## config.mk

```make
export PLATFORM = asap7
export DESIGN_NAME = pong_draw_datapath
export DESIGN_NICKNAME = d
export VERILOG_FILES = /design/src/rtl/pong_pkg.sv /design/src/rtl/mod_counter.sv /design/src/rtl/pong_draw_datapath.sv
export SDC_FILE = /design/constraint.sdc
export NUM_CORES = 1
export LEC_CHECK = 0
export BUFFER_PORTS_ARGS = -buffer_cell BUFx4_ASAP7_75t_R
export CAP_MARGIN = 20
export CORE_UTILIZATION = 35
export CORNER = WC
export DETAILED_ROUTE_END_ITERATION = 12
export PLACE_DENSITY = 0.56
export SKIP_CTS_REPAIR_TIMING = 1
export SYNTH_ARGS = -nofsm -noshare
export SYNTH_HDL_FRONTEND = slang
export SYNTH_SLANG_ARGS = --single-unit
```

## constraint.sdc

```tcl
# times in ps, capacitances in fF
create_clock -name clock -period 506 [get_ports clock]
set_input_delay 101.2 -clock clock [delete_from_list [all_inputs] [get_ports clock]]
set_output_delay 101.2 -clock clock [all_outputs]
set_load 1 [all_outputs]
```

## src/rtl/pong_pkg.sv

```systemverilog
// Shared constants for the pong drawing path: VGA adapter geometry, bus widths
// and the palette used by the sprite controllers and datapaths.
package pong_pkg;

   localparam int VGA_W = 160;
   localparam int VGA_H = 120;
   localparam int X_W   = 8;
   localparam int Y_W   = 7;

   localparam int DEFAULT_COLOUR_W = 3;

   localparam logic [DEFAULT_COLOUR_W-1:0] COL_BLACK = 3'b000;
   localparam logic [DEFAULT_COLOUR_W-1:0] COL_BLUE  = 3'b001;
   localparam logic [DEFAULT_COLOUR_W-1:0] COL_GREEN = 3'b010;
   localparam logic [DEFAULT_COLOUR_W-1:0] COL_RED   = 3'b100;
   localparam logic [DEFAULT_COLOUR_W-1:0] COL_WHITE = 3'b111;

   localparam logic [DEFAULT_COLOUR_W-1:0] DEFAULT_BG_COLOUR = COL_BLACK;

endpackage

```

## src/rtl/mod_counter.sv

```systemverilog
// Modulo-N up counter that holds at zero while disabled; 'last' flags the
// final count of each lap so callers can branch on it in the same cycle.
module mod_counter #(
   parameter int MODULUS = 4,
   parameter int W       = (MODULUS > 1) ? $clog2(MODULUS) : 1
) (
   input  logic         clock,
   input  logic         resetn,
   input  logic         en,
   output logic [W-1:0] count,
   output logic         last
);

   localparam logic [W-1:0] LAST_COUNT = W'(MODULUS - 1);

   always_ff @(posedge clock) begin
      if (!resetn || !en)
         count <= '0;
      else if (count == LAST_COUNT)
         count <= '0;
      else
         count <= count + 1'b1;
   end

   assign last = en & (count == LAST_COUNT);

endmodule

```

## src/rtl/pong_draw_datapath.sv

```systemverilog
// Sprite sweep and frame-wait datapath for one pong object: latches an origin,
// walks a SPRITE_W x SPRITE_H box into the VGA write port, and times the frame wait.
module pong_draw_datapath
   import pong_pkg::*;
#(
   parameter int                    SPRITE_W    = 4,
   parameter int                    SPRITE_H    = 4,
   parameter int                    WAIT_CYCLES = 833333,
   parameter int                    COLOUR_W    = DEFAULT_COLOUR_W,
   parameter logic [COLOUR_W-1:0]   BG_COLOUR   = COLOUR_W'(DEFAULT_BG_COLOUR)
) (
   input  logic                clock,
   input  logic                resetn,
   input  logic                ld_x_out,
   input  logic                ld_y_out,
   input  logic                enable_posCounter,
   input  logic                enable_waitCounter,
   input  logic                sel_col,
   input  logic                plot,
   input  logic [X_W-1:0]      x_in,
   input  logic [Y_W-1:0]      y_in,
   input  logic [COLOUR_W-1:0] colour_in,
   output logic                done,
   output logic                waited,
   output logic [X_W-1:0]      x_vga,
   output logic [Y_W-1:0]      y_vga,
   output logic [COLOUR_W-1:0] colour_vga,
   output logic                writeEn
);

   localparam int PIX_N  = SPRITE_W * SPRITE_H;
   localparam int PIX_W  = (PIX_N > 1) ? $clog2(PIX_N) : 1;
   localparam int WAIT_W = $clog2(WAIT_CYCLES);

   logic [X_W-1:0]      x_base;
   logic [Y_W-1:0]      y_base;
   logic [COLOUR_W-1:0] colour_reg;
   logic [PIX_W-1:0]    pix_idx;
   logic [PIX_W-1:0]    col;
   logic [PIX_W-1:0]    row;
   logic [WAIT_W-1:0]   wait_cnt;
   logic [X_W:0]        x_sum;
   logic [Y_W:0]        y_sum;
   logic                on_screen;

   // One flat pixel index; col/row fall out of it so both wrap together on the last pixel.
   mod_counter #(.MODULUS(PIX_N), .W(PIX_W)) u_pix_cnt (
      .clock  (clock),
      .resetn (resetn),
      .en     (enable_posCounter),
      .count  (pix_idx),
      .last   (done)
   );

   mod_counter #(.MODULUS(WAIT_CYCLES), .W(WAIT_W)) u_wait_cnt (
      .clock  (clock),
      .resetn (resetn),
      .en     (enable_waitCounter),
      .count  (wait_cnt),
      .last   (waited)
   );

   assign col = PIX_W'(int'(pix_idx) % SPRITE_W);
   assign row = PIX_W'(int'(pix_idx) / SPRITE_W);

   // Sums keep one carry bit so off-screen pixels are clipped rather than wrapped.
   assign x_sum     = {1'b0, x_base} + (X_W+1)'(col);
   assign y_sum     = {1'b0, y_base} + (Y_W+1)'(row);
   assign on_screen = (x_sum <= (X_W+1)'(VGA_W - 1)) && (y_sum <= (Y_W+1)'(VGA_H - 1));

   always_ff @(posedge clock) begin
      if (!resetn) begin
         x_base     <= '0;
         y_base     <= '0;
         colour_reg <= '0;
         x_vga      <= '0;
         y_vga      <= '0;
         colour_vga <= '0;
         writeEn    <= 1'b0;
      end else begin
         if (ld_x_out) begin
            x_base     <= x_in;
            colour_reg <= colour_in;
         end
         if (ld_y_out)
            y_base <= y_in;
         x_vga      <= x_sum[X_W-1:0];
         y_vga      <= y_sum[Y_W-1:0];
         colour_vga <= sel_col ? BG_COLOUR : colour_reg;
         writeEn    <= plot & enable_posCounter & on_screen;
      end
   end

   wait_cnt_in_range: assert property (@(posedge clock) disable iff (!resetn)
      wait_cnt <= WAIT_W'(WAIT_CYCLES - 1));

endmodule

```

==> results of run 1 <==
-- cell usage in the layout (no fill, tap or decap) --
master	n
OR5x1	2
XOR2x2	9
AND2x2	9
AO21x1	1
NAND2x1	29
OR3x1	15
BUFx4	45
XNOR2x2	4
BUFx6f	1
AND4x1	12
DFFHQNx1	61
BUFx2	23
BUFx10	1
OA21x2	2
OAI21x1	12
AO31x2	1
NOR3x2	1
BUFx4f	5
AND3x1	18
OR4x1	10
OR5x2	1
AND4x2	4
INVx1	38
FAx1	2
OR3x4	1
OR2x2	8
NOR2x1	6
OA211x2	18
-- worst max path at each step --
stage                  end
finish              waited
global route        waited
CTS                 waited
detailed placement  waited
global placement    waited
floorplan           waited
-- critical path, cell delays in order (launching register included) --
cell and delay [ps]:
DFFHQNx1 105, OR3x1 57, OR4x1 62, OR4x1 62, NOR2x1 24, BUFx4f 27
-- cell families (layout without fill, tap and decap cells) --
kind of cell               after synthesis  in the layout
and+or+nand+nor                        116            116
DFF                                     61             61
adders and majority gates                2              2
xor gates and xnor gates                13             13
buffers and inverters                   69            113
AOI/OAI and AO/OA                       34             34
-- metrics by stage --
| step | total power [uW] | instance area (um^2) |
|---|---|---|
| floorplan | 141 | 39.2 |
| finish | 211 | 46.3 |
| global route | 218 | 46.3 |
| global placement | 147 | 44.3 |
| CTS | 212 | 45.6 |
| detailed placement | 147 | 44.3 |
-- where the power goes --
| group | switching (uW) | internal, uW | total, uW |
|---|---|---|---|
| combinational | 7.97 | 13.9 | 22.3 |
| clock | 36.9 | 31.5 | 68.4 |
| sequential | 3.59 | 116 | 120 |
| total | 48.5 | 162 | 211 |
-- routing by layer --
| layer | global-route usage [%] | share of wire [%] | vias to the layer above |
|---|---|---|---|
| M7 | 0 | 0 | - |
| M6 | 0 | 0 | 0 |
| M5 | 2.04 | 3.9 | 2 |
| M4 | 3.97 | 10 | 33 |
| M3 | 8.97 | 47 | 100 |
| M2 | 9.85 | 39 | 1263 |
| M1 | - | - | 1044 |
-- final cells by class --
cell class,instances,area share [%]
well taps,76,4.78
flip-flops and latches,61,38.4
multi-input cells,165,37.7
repair buffers,61,12.7
inverters,38,3.59
clock buffers,14,2.86
==> out/results.ini, run 1 <==
[yosys]
syn_area_per_cell_um2 = 0.133
synthTopCellsByCount = 61 x DFFHQNx1, 38 x INVx1, 30 x BUFx2, 29 x NAND2x1
ys_types = 25
synth_ff_type = DFFHQNx1
synth_comb_area_leader = simple AND/OR/NAND/NOR gates
synthMostInstantiatedCell = DFFHQNx1
syn_nets = 323
synth_fa_ha_area_share_pct = 1.04
synth_compound_area_share_pct = 10.3
yosys_warnings = 1
synth.top_cell.area_share_pct = 45.3
synth-simple-area-share_pct = 27.9
yosysSeqAreaShare_pct = 45.3
ys_ff_latch = 61
ys_top_cells_by_area = DFFHQNx1 45%, NAND2x1 6.5%, BUFx2 5.6%, OA211x2 5.4%, INVx1 4.2%
syn_inst = 295
yosysTopAreaCell = DFFHQNx1
syn_area_um2 = 39.2
async_flop_share_pct = 0
synth_xor_area_share_pct = 5.31

[final_layout]
fillers = 539
finalNonFillerCells = 415
largest_register = u_wait_cnt.count
largest_register_ffs = 20
multi_input_area_um2 = 17.5
fin_nets = 364
regArea_um2 = 17.8
area_delta_synth_final_pct = 18.1
finish.utilization_pct = 42.9
num_antenna_cells = 0
top_regs = u_wait_cnt.count x20, x_base x8, x_vga x8
drive_gt1_share_pct = 39.2

[timing]
setup_viol = 1
setup_tns_ps = -26.4
final.min_clock_period_ps = 532
tightest_slew_ps = 166
fmax_mhz = 1880
min_period_over_period_pct = 105
whs_ps = 43.3
hold_viol = 0
fin_skew_ps = 7.98
rsz0062_at_grt = yes
drv_slew = 0
worst_slack_ps = -26.4
relSlewSlack_pct = 48.2

[detailed_routing]
num_vias = 2442
drc = 0
antenna_left = 0
dr.pass1.iters = 3
dr_wl_m4_um = 62
m2Wirelength_um = 244
drt-initial-drc-count = 69
routed_via_density = 5.88
wl_um = 620
dr_wl_m3_um = 289
routedWlPerCell_um = 1.49

[critical_path]
criticalPathCategory = flip-flop to output port
path_max_fanout = 4
r2r.worst_path.cells = 6
worstReg2RegStart = u_pix_cnt.count[1]
reg2reg_slack_ps = 60
arrival_ps = 431
end_kind = output port
cp-start-kind = flip-flop
worstSetupStartpoint = u_wait_cnt.count[8]
crit_required_ps = 405
rr_endpoint = x_vga[7]

[hold_path]
hold_class = primary input to flip-flop
hold_start = enable_posCounter
whs_path_depth = 2
min_delay_worst_endpoint = u_pix_cnt.count[1]

[place]
dp_cells = 391
gp_congestion = 0.499
io_buffers = 46
hpwlAfterDp_um = 442
pre_cts_ws_ps = 67.5

[outcome]
outcome = finished with violations
violations = setup timing

[floorplan]
ios = 47
die_w_um = 12.6
core_um2 = 108
row_count = 38
die_area_um2 = 158
start_util_pct = 36.3
fp.dieH_um = 12.6

[global_route]
grt_pass1_wl_um = 1010
grt_max_degree = 23
grt_overflow = 0
track_usage_pct = 5.00
grt_pass1_vias = 2353

[clocking]
cts_buffers = 9
cts_tree = done
cts.sinks = 61
clockBufferDepth = 2
clk_latency_ps = 94
path_clk_slew_ps = 45
htreeDepth = 3
cts-root-buf = BUFx2

[power]
power_density_nw_per_um2 = 4550
peakVddDrop_mv = 2.19
p_leak_uw = 0.575

[run]
drv_cap = 0

Note: power is estimated with default switching activity, not from simulation.
==> run 2: changes to the inputs <==
--- a/config.mk
+++ b/config.mk
@@ -5,12 +5,14 @@
 export SDC_FILE = /design/constraint.sdc
 export NUM_CORES = 1
 export LEC_CHECK = 0
+export ABC_AREA = 1
 export BUFFER_PORTS_ARGS = -buffer_cell BUFx4_ASAP7_75t_R
 export CAP_MARGIN = 20
 export CORE_UTILIZATION = 35
 export CORNER = WC
 export DETAILED_ROUTE_END_ITERATION = 12
 export PLACE_DENSITY = 0.56
+export SETUP_SLACK_MARGIN = 15.0
 export SKIP_CTS_REPAIR_TIMING = 1
 export SYNTH_ARGS = -nofsm -noshare
 export SYNTH_HDL_FRONTEND = slang
==> run 2 against run 1 <==
The flow now finishes without violations; sequential cell count is the same; via count increased by 5.6%; combinational power is 13% higher; non-clock buffer count shrank 8; register-to-register slack improved by 34 ps; setup slack better by 63 ps; cell area grew 8.5%; global-route usage rose by 0.54 points; clock skew decreased by 1.1 ps; power grew 19%; critical endpoint unchanged.
==> out/results.ini, run 2 <==
[detailed_routing]
routedWlPerCell_um = 1.47
dr_wl_m3_um = 314
drc = 0
routed_via_density = 5.46
dr_wl_m4_um = 50
wl_um = 693
num_vias = 2578
dr.pass1.iters = 2
m2Wirelength_um = 289
drt-initial-drc-count = 34
antenna_left = 0

[global_route]
grt_pass1_vias = 2551
grt_overflow = 0
track_usage_pct = 5.54
grt_max_degree = 31
grt_pass1_wl_um = 1140

[timing]
tightest_slew_ps = 163
setup_viol = 0
fin_skew_ps = 6.84
hold_viol = 0
drv_slew = 0
setup_tns_ps = 0
final.min_clock_period_ps = 469
min_period_over_period_pct = 92.7
relSlewSlack_pct = 49.1
rsz0062_at_grt = no
fmax_mhz = 2130

[critical_path]
cp-start-kind = flip-flop
criticalPathCategory = flip-flop to output port
worstReg2RegStart = u_pix_cnt.count[0]
crit_required_ps = 405
reg2reg_slack_ps = 94
worst_path_largest_cell_delay_ps = 92
crit_chain = NOR2x1, AND4x1, AND3x1, BUFx4
cp_slowest_cell = DFFHQNx1
path_max_fanout = 4
rr_endpoint = writeEn
arrival_ps = 368
end_kind = output port
r2r.worst_path.cells = 9

[yosys]
ys_ff_latch = 61
yosysSeqAreaShare_pct = 43.0
yosysTopAreaCell = DFFHQNx1
ys_types = 22
syn_area_per_cell_um2 = 0.123
synth_ff_type = DFFHQNx1
syn_nets = 364
syn_inst = 336
ys_top_cells_by_area = DFFHQNx1 43%, NOR2x1 9.7%, OA21x2 7.9%, NAND2x1 7.6%, INVx1 7.2%
synthMostInstantiatedCell = INVx1
async_flop_share_pct = 0
synth.top_cell.area_share_pct = 43.0
syn_area_um2 = 41.3
yosys_warnings = 1
synthTopCellsByCount = 68 x INVx1, 61 x DFFHQNx1, 46 x NOR2x1, 36 x NAND2x1, 32 x OA21x2

[final_layout]
drive_gt1_share_pct = 32.2
area_delta_synth_final_pct = 21.7
top_regs = u_wait_cnt.count x20, x_base x8, x_vga x8
finish.utilization_pct = 44.2
most-common-layout-cells = 68 x INVx1, 61 x DFFHQNx1, 55 x BUFx4
largest_register_ffs = 20
mostFrequentLayoutCell = INVx1
largest_register = u_wait_cnt.count
fillers = 595
fin_nets = 417
num_antenna_cells = 0

[floorplan]
row_count = 39
fp.dieH_um = 12.9
core_um2 = 114
die_w_um = 12.9
ios = 47
die_area_um2 = 166
start_util_pct = 36.3

[outcome]
outcome = finished clean

[clocking]
cts_buffers = 9
clk_latency_ps = 91
cts.sinks = 61
htreeDepth = 3
cts-root-buf = BUFx4
clockBufferDepth = 2
cts_tree = done
path_clk_slew_ps = 30

[hold_path]
min_delay_worst_endpoint = colour_vga[1]
hold_class = primary input to flip-flop
whs_path_depth = 3
hold_start = sel_col

[place]
io_buffers = 46
hpwlAfterDp_um = 526
gp_congestion = 0.499

[power]
power_density_nw_per_um2 = 5010
peakVddDrop_mv = 2.33
p_leak_uw = 0.611

[run]
drv_cap = 0

run 2: critical path, delay by kind of cell, from the launching register on:
family	cells	cell delay (ps)
buf+inv	1	35
flops	1	92
simple gates	3	151
run 2: how the worst max path moves through the flow:
stage                         start                    to
6_report       u_wait_cnt.count[13]                waited
5_1_grt        u_wait_cnt.count[13]                waited
4_1_cts         u_wait_cnt.count[9]                waited
3_5_place_dp              x_base[0]               writeEn
3_3_place_gp                 resetn  u_wait_cnt.count[15]
2_1_floorplan    u_pix_cnt.count[0]               writeEn
run 2: metal layers:
metal | GRT usage (%) | vias to the layer above | share of wire, %
M1 | - | 1131 | -
M2 | 11.5 | 1322 | 42
M3 | 10.1 | 88 | 45
M4 | 2.88 | 37 | 7.2
M5 | 2.99 | 0 | 5.6
M6 | 0 | 0 | 0
M7 | 0 | - | 0
run 2: report_power, final:
group	internal, uW	switching (uW)
Sequential	117	2.67
Combinational	14.3	10.4
Clock	66.8	40.2
Total	198	53.3
run 2: cell type report:
cell class | instances | area (um^2) | share of cell area, %
multi-input combinational | 196 | 19.7 | 39.2
clock buffer | 16 | 2.27 | 4.52
timing repair buffer | 53 | 5.28 | 10.5
inverter | 68 | 2.97 | 5.92
sequential | 61 | 17.8 | 35.4
tap | 78 | 2.27 | 4.52
run 2: metrics by stage:
| step | setup slack, ps | hold WS, ps | instances | power, uW | instance area, um^2 |
|---|---|---|---|---|---|
| floorplan | 93.9 | 77.2 | 336 | 141 | 41.3 |
| global placement | 99.7 | 79.2 | 451 | 149 | 47.6 |
| detailed placement | 95.3 | 80.4 | 451 | 149 | 47.6 |
| CTS | 23.1 | 49.9 | 467 | 254 | 49.9 |
| global route | 18.7 | 46.9 | 472 | 259 | 50.3 |
| finish | 36.7 | 54.1 | 472 | 252 | 50.3 |
run 2: cells by family after synthesis:
family                   share of synthesized area [%]
adder cells (fa/ha/maj)                          0.988
flip-flops                                        43.0
buffers and inverters                             9.32
XOR/XNOR                                          2.33
AND/OR/NAND/NOR                                   29.6
AO/OA/AOI/OAI                                     14.7
==> run 3: changes to the inputs <==
--- a/config.mk
+++ b/config.mk
@@ -8,10 +8,10 @@
 export ABC_AREA = 1
 export BUFFER_PORTS_ARGS = -buffer_cell BUFx4_ASAP7_75t_R
 export CAP_MARGIN = 20
-export CORE_UTILIZATION = 35
+export CORE_UTILIZATION = 55
 export CORNER = WC
 export DETAILED_ROUTE_END_ITERATION = 12
-export PLACE_DENSITY = 0.56
+export PLACE_DENSITY = 0.8
 export SETUP_SLACK_MARGIN = 15.0
 export SKIP_CTS_REPAIR_TIMING = 1
 export SYNTH_ARGS = -nofsm -noshare
==> constraint.sdc (replaced) <==
# times in ps, capacitances in fF
create_clock -name clock -period 506 [get_ports clock]
set_input_delay 151.8 -clock clock [delete_from_list [all_inputs] [get_ports clock]]
set_output_delay 151.8 -clock clock [all_outputs]
set_load 1 [all_outputs]
==> run 3 against run 2 <==
The flow now finishes with violations (setup timing); critical endpoint unchanged; die area decreased by 31%; sequential power about the same; maximum frequency decreased by 9.1%; sequential cell count unchanged; highest routed layer unchanged; power decreased by 7.3%; largest power group unchanged.
==> out/results.ini, run 3 (synthesis gave the netlist of run 2 again) <==
[outcome]
outcome = finished with violations
violations = setup timing

[global_route]
grt_max_degree = 18
grt_pass1_wl_um = 1060
grt_pass1_vias = 2496
track_usage_pct = 7.28
grt_overflow = 0

[final_layout]
fin_nets = 427
mostFrequentLayoutCell = INVx1
fin_area_um2 = 50.1
most-common-layout-cells = 68 x INVx1, 61 x DFFHQNx1, 45 x NOR2x1
finalNonFillerCells = 466
num_antenna_cells = 0
largest_register = u_wait_cnt.count
area_delta_synth_final_pct = 21.3
drive_gt1_share_pct = 34.2
top_regs = u_wait_cnt.count x20, x_base x8, x_vga x8
largest_register_ffs = 20

[critical_path]
reg2reg_slack_ps = 56
r2r.worst_path.cells = 9
worstSetupStartpoint = u_wait_cnt.count[0]
crit_required_ps = 354
rr_endpoint = writeEn
criticalPathCategory = flip-flop to output port
arrival_ps = 365
cp-start-kind = flip-flop
worstReg2RegStart = u_pix_cnt.count[0]
end_kind = output port
path_max_fanout = 3

[timing]
setup_viol = 1
min_period_over_period_pct = 102
rsz0062_at_grt = yes
tightest_slew_ps = 158
fmax_mhz = 1940
worst_slack_ps = -10.3
hold_viol = 0
drv_slew = 0
fin_skew_ps = 9.24
relSlewSlack_pct = 50.8
final.min_clock_period_ps = 516

[clocking]
cts-root-buf = BUFx2
cts_buffers = 9
clk_latency_ps = 93
htreeDepth = 3
cts_tree = done
cts.sinks = 61
path_clk_slew_ps = 49
clockBufferDepth = 2

[detailed_routing]
antenna_left = 0
drt-initial-drc-count = 59
wl_um = 641
drc = 0
num_vias = 2651
dr.pass1.iters = 3
routedWlPerCell_um = 1.38
routed_via_density = 5.69

[floorplan]
core_um2 = 72.3
die_area_um2 = 114
die_w_um = 10.7
row_count = 31
start_util_pct = 57.1
fp.dieH_um = 10.7
ios = 47

[place]
placed_area_um2 = 47.2
dp_cells = 436
gp_congestion = 0.535
hpwlAfterDp_um = 494
io_buffers = 46

[hold_path]
hold_start = u_wait_cnt.count[17]
whs_path_depth = 1
min_delay_worst_endpoint = u_wait_cnt.count[17]
hold_class = flip-flop to flip-flop

[run]
drv_cap = 0

[power]
power_density_nw_per_um2 = 4650
peakVddDrop_mv = 1.91
p_leak_uw = 0.617
p_total_uw = 233

run 3: worst max-delay path, cell delays in order, from the launching register on:
cell,delay (ps)
DFFHQNx1,103
AND2x2,47
AND4x1,53
AND3x1,43
BUFx4f,27
run 3: worst max path at each step:
stage	endpoint	slack, ps
after floorplan	writeEn	94
after global placement	writeEn	81
after detailed placement	writeEn	73
after CTS	waited	-27
after global routing	waited	-27
final	waited	-10
run 3: per-layer routing:
layer	routed length [um]	track usage (%)	vias to the layer above
M1	-	-	1151
M2	260	16.5	1348
M3	293	13.2	110
M4	44	2.49	42
M5	43	3.86	0
M6	0	0	0
M7	0	0	-
run 3: where the power goes:
part           leakage (uW)  total (uW)  switching [uW]  internal (uW)
Combinational         0.421        25.1            10.4           14.3
Clock                0.0326        89.4            41.9           47.5
Sequential            0.163         119            2.60            116
run 3: metrics by stage:
step	setup TNS, ps	hold slack (ps)	worst slack [ps]	util, %
after global routing	-33.7	87.3	-26.8	69.3
after floorplan	0	77.2	93.9	-
after detailed placement	0	80.4	72.8	65.2
final	-10.3	84.5	-10.3	69.3
after global placement	0	79.5	80.9	65.2
after CTS	-45.2	79.9	-27.2	67.8
run 3: final cells by class:
type	instances	area (um^2)
clock buffer	13	1.62
clock inverter	3	0.248
fill	397	22.2
inverter	68	2.97
multi-input combinational	196	19.7
sequential	61	17.8
tap	62	1.81
timing repair buffer	63	5.96
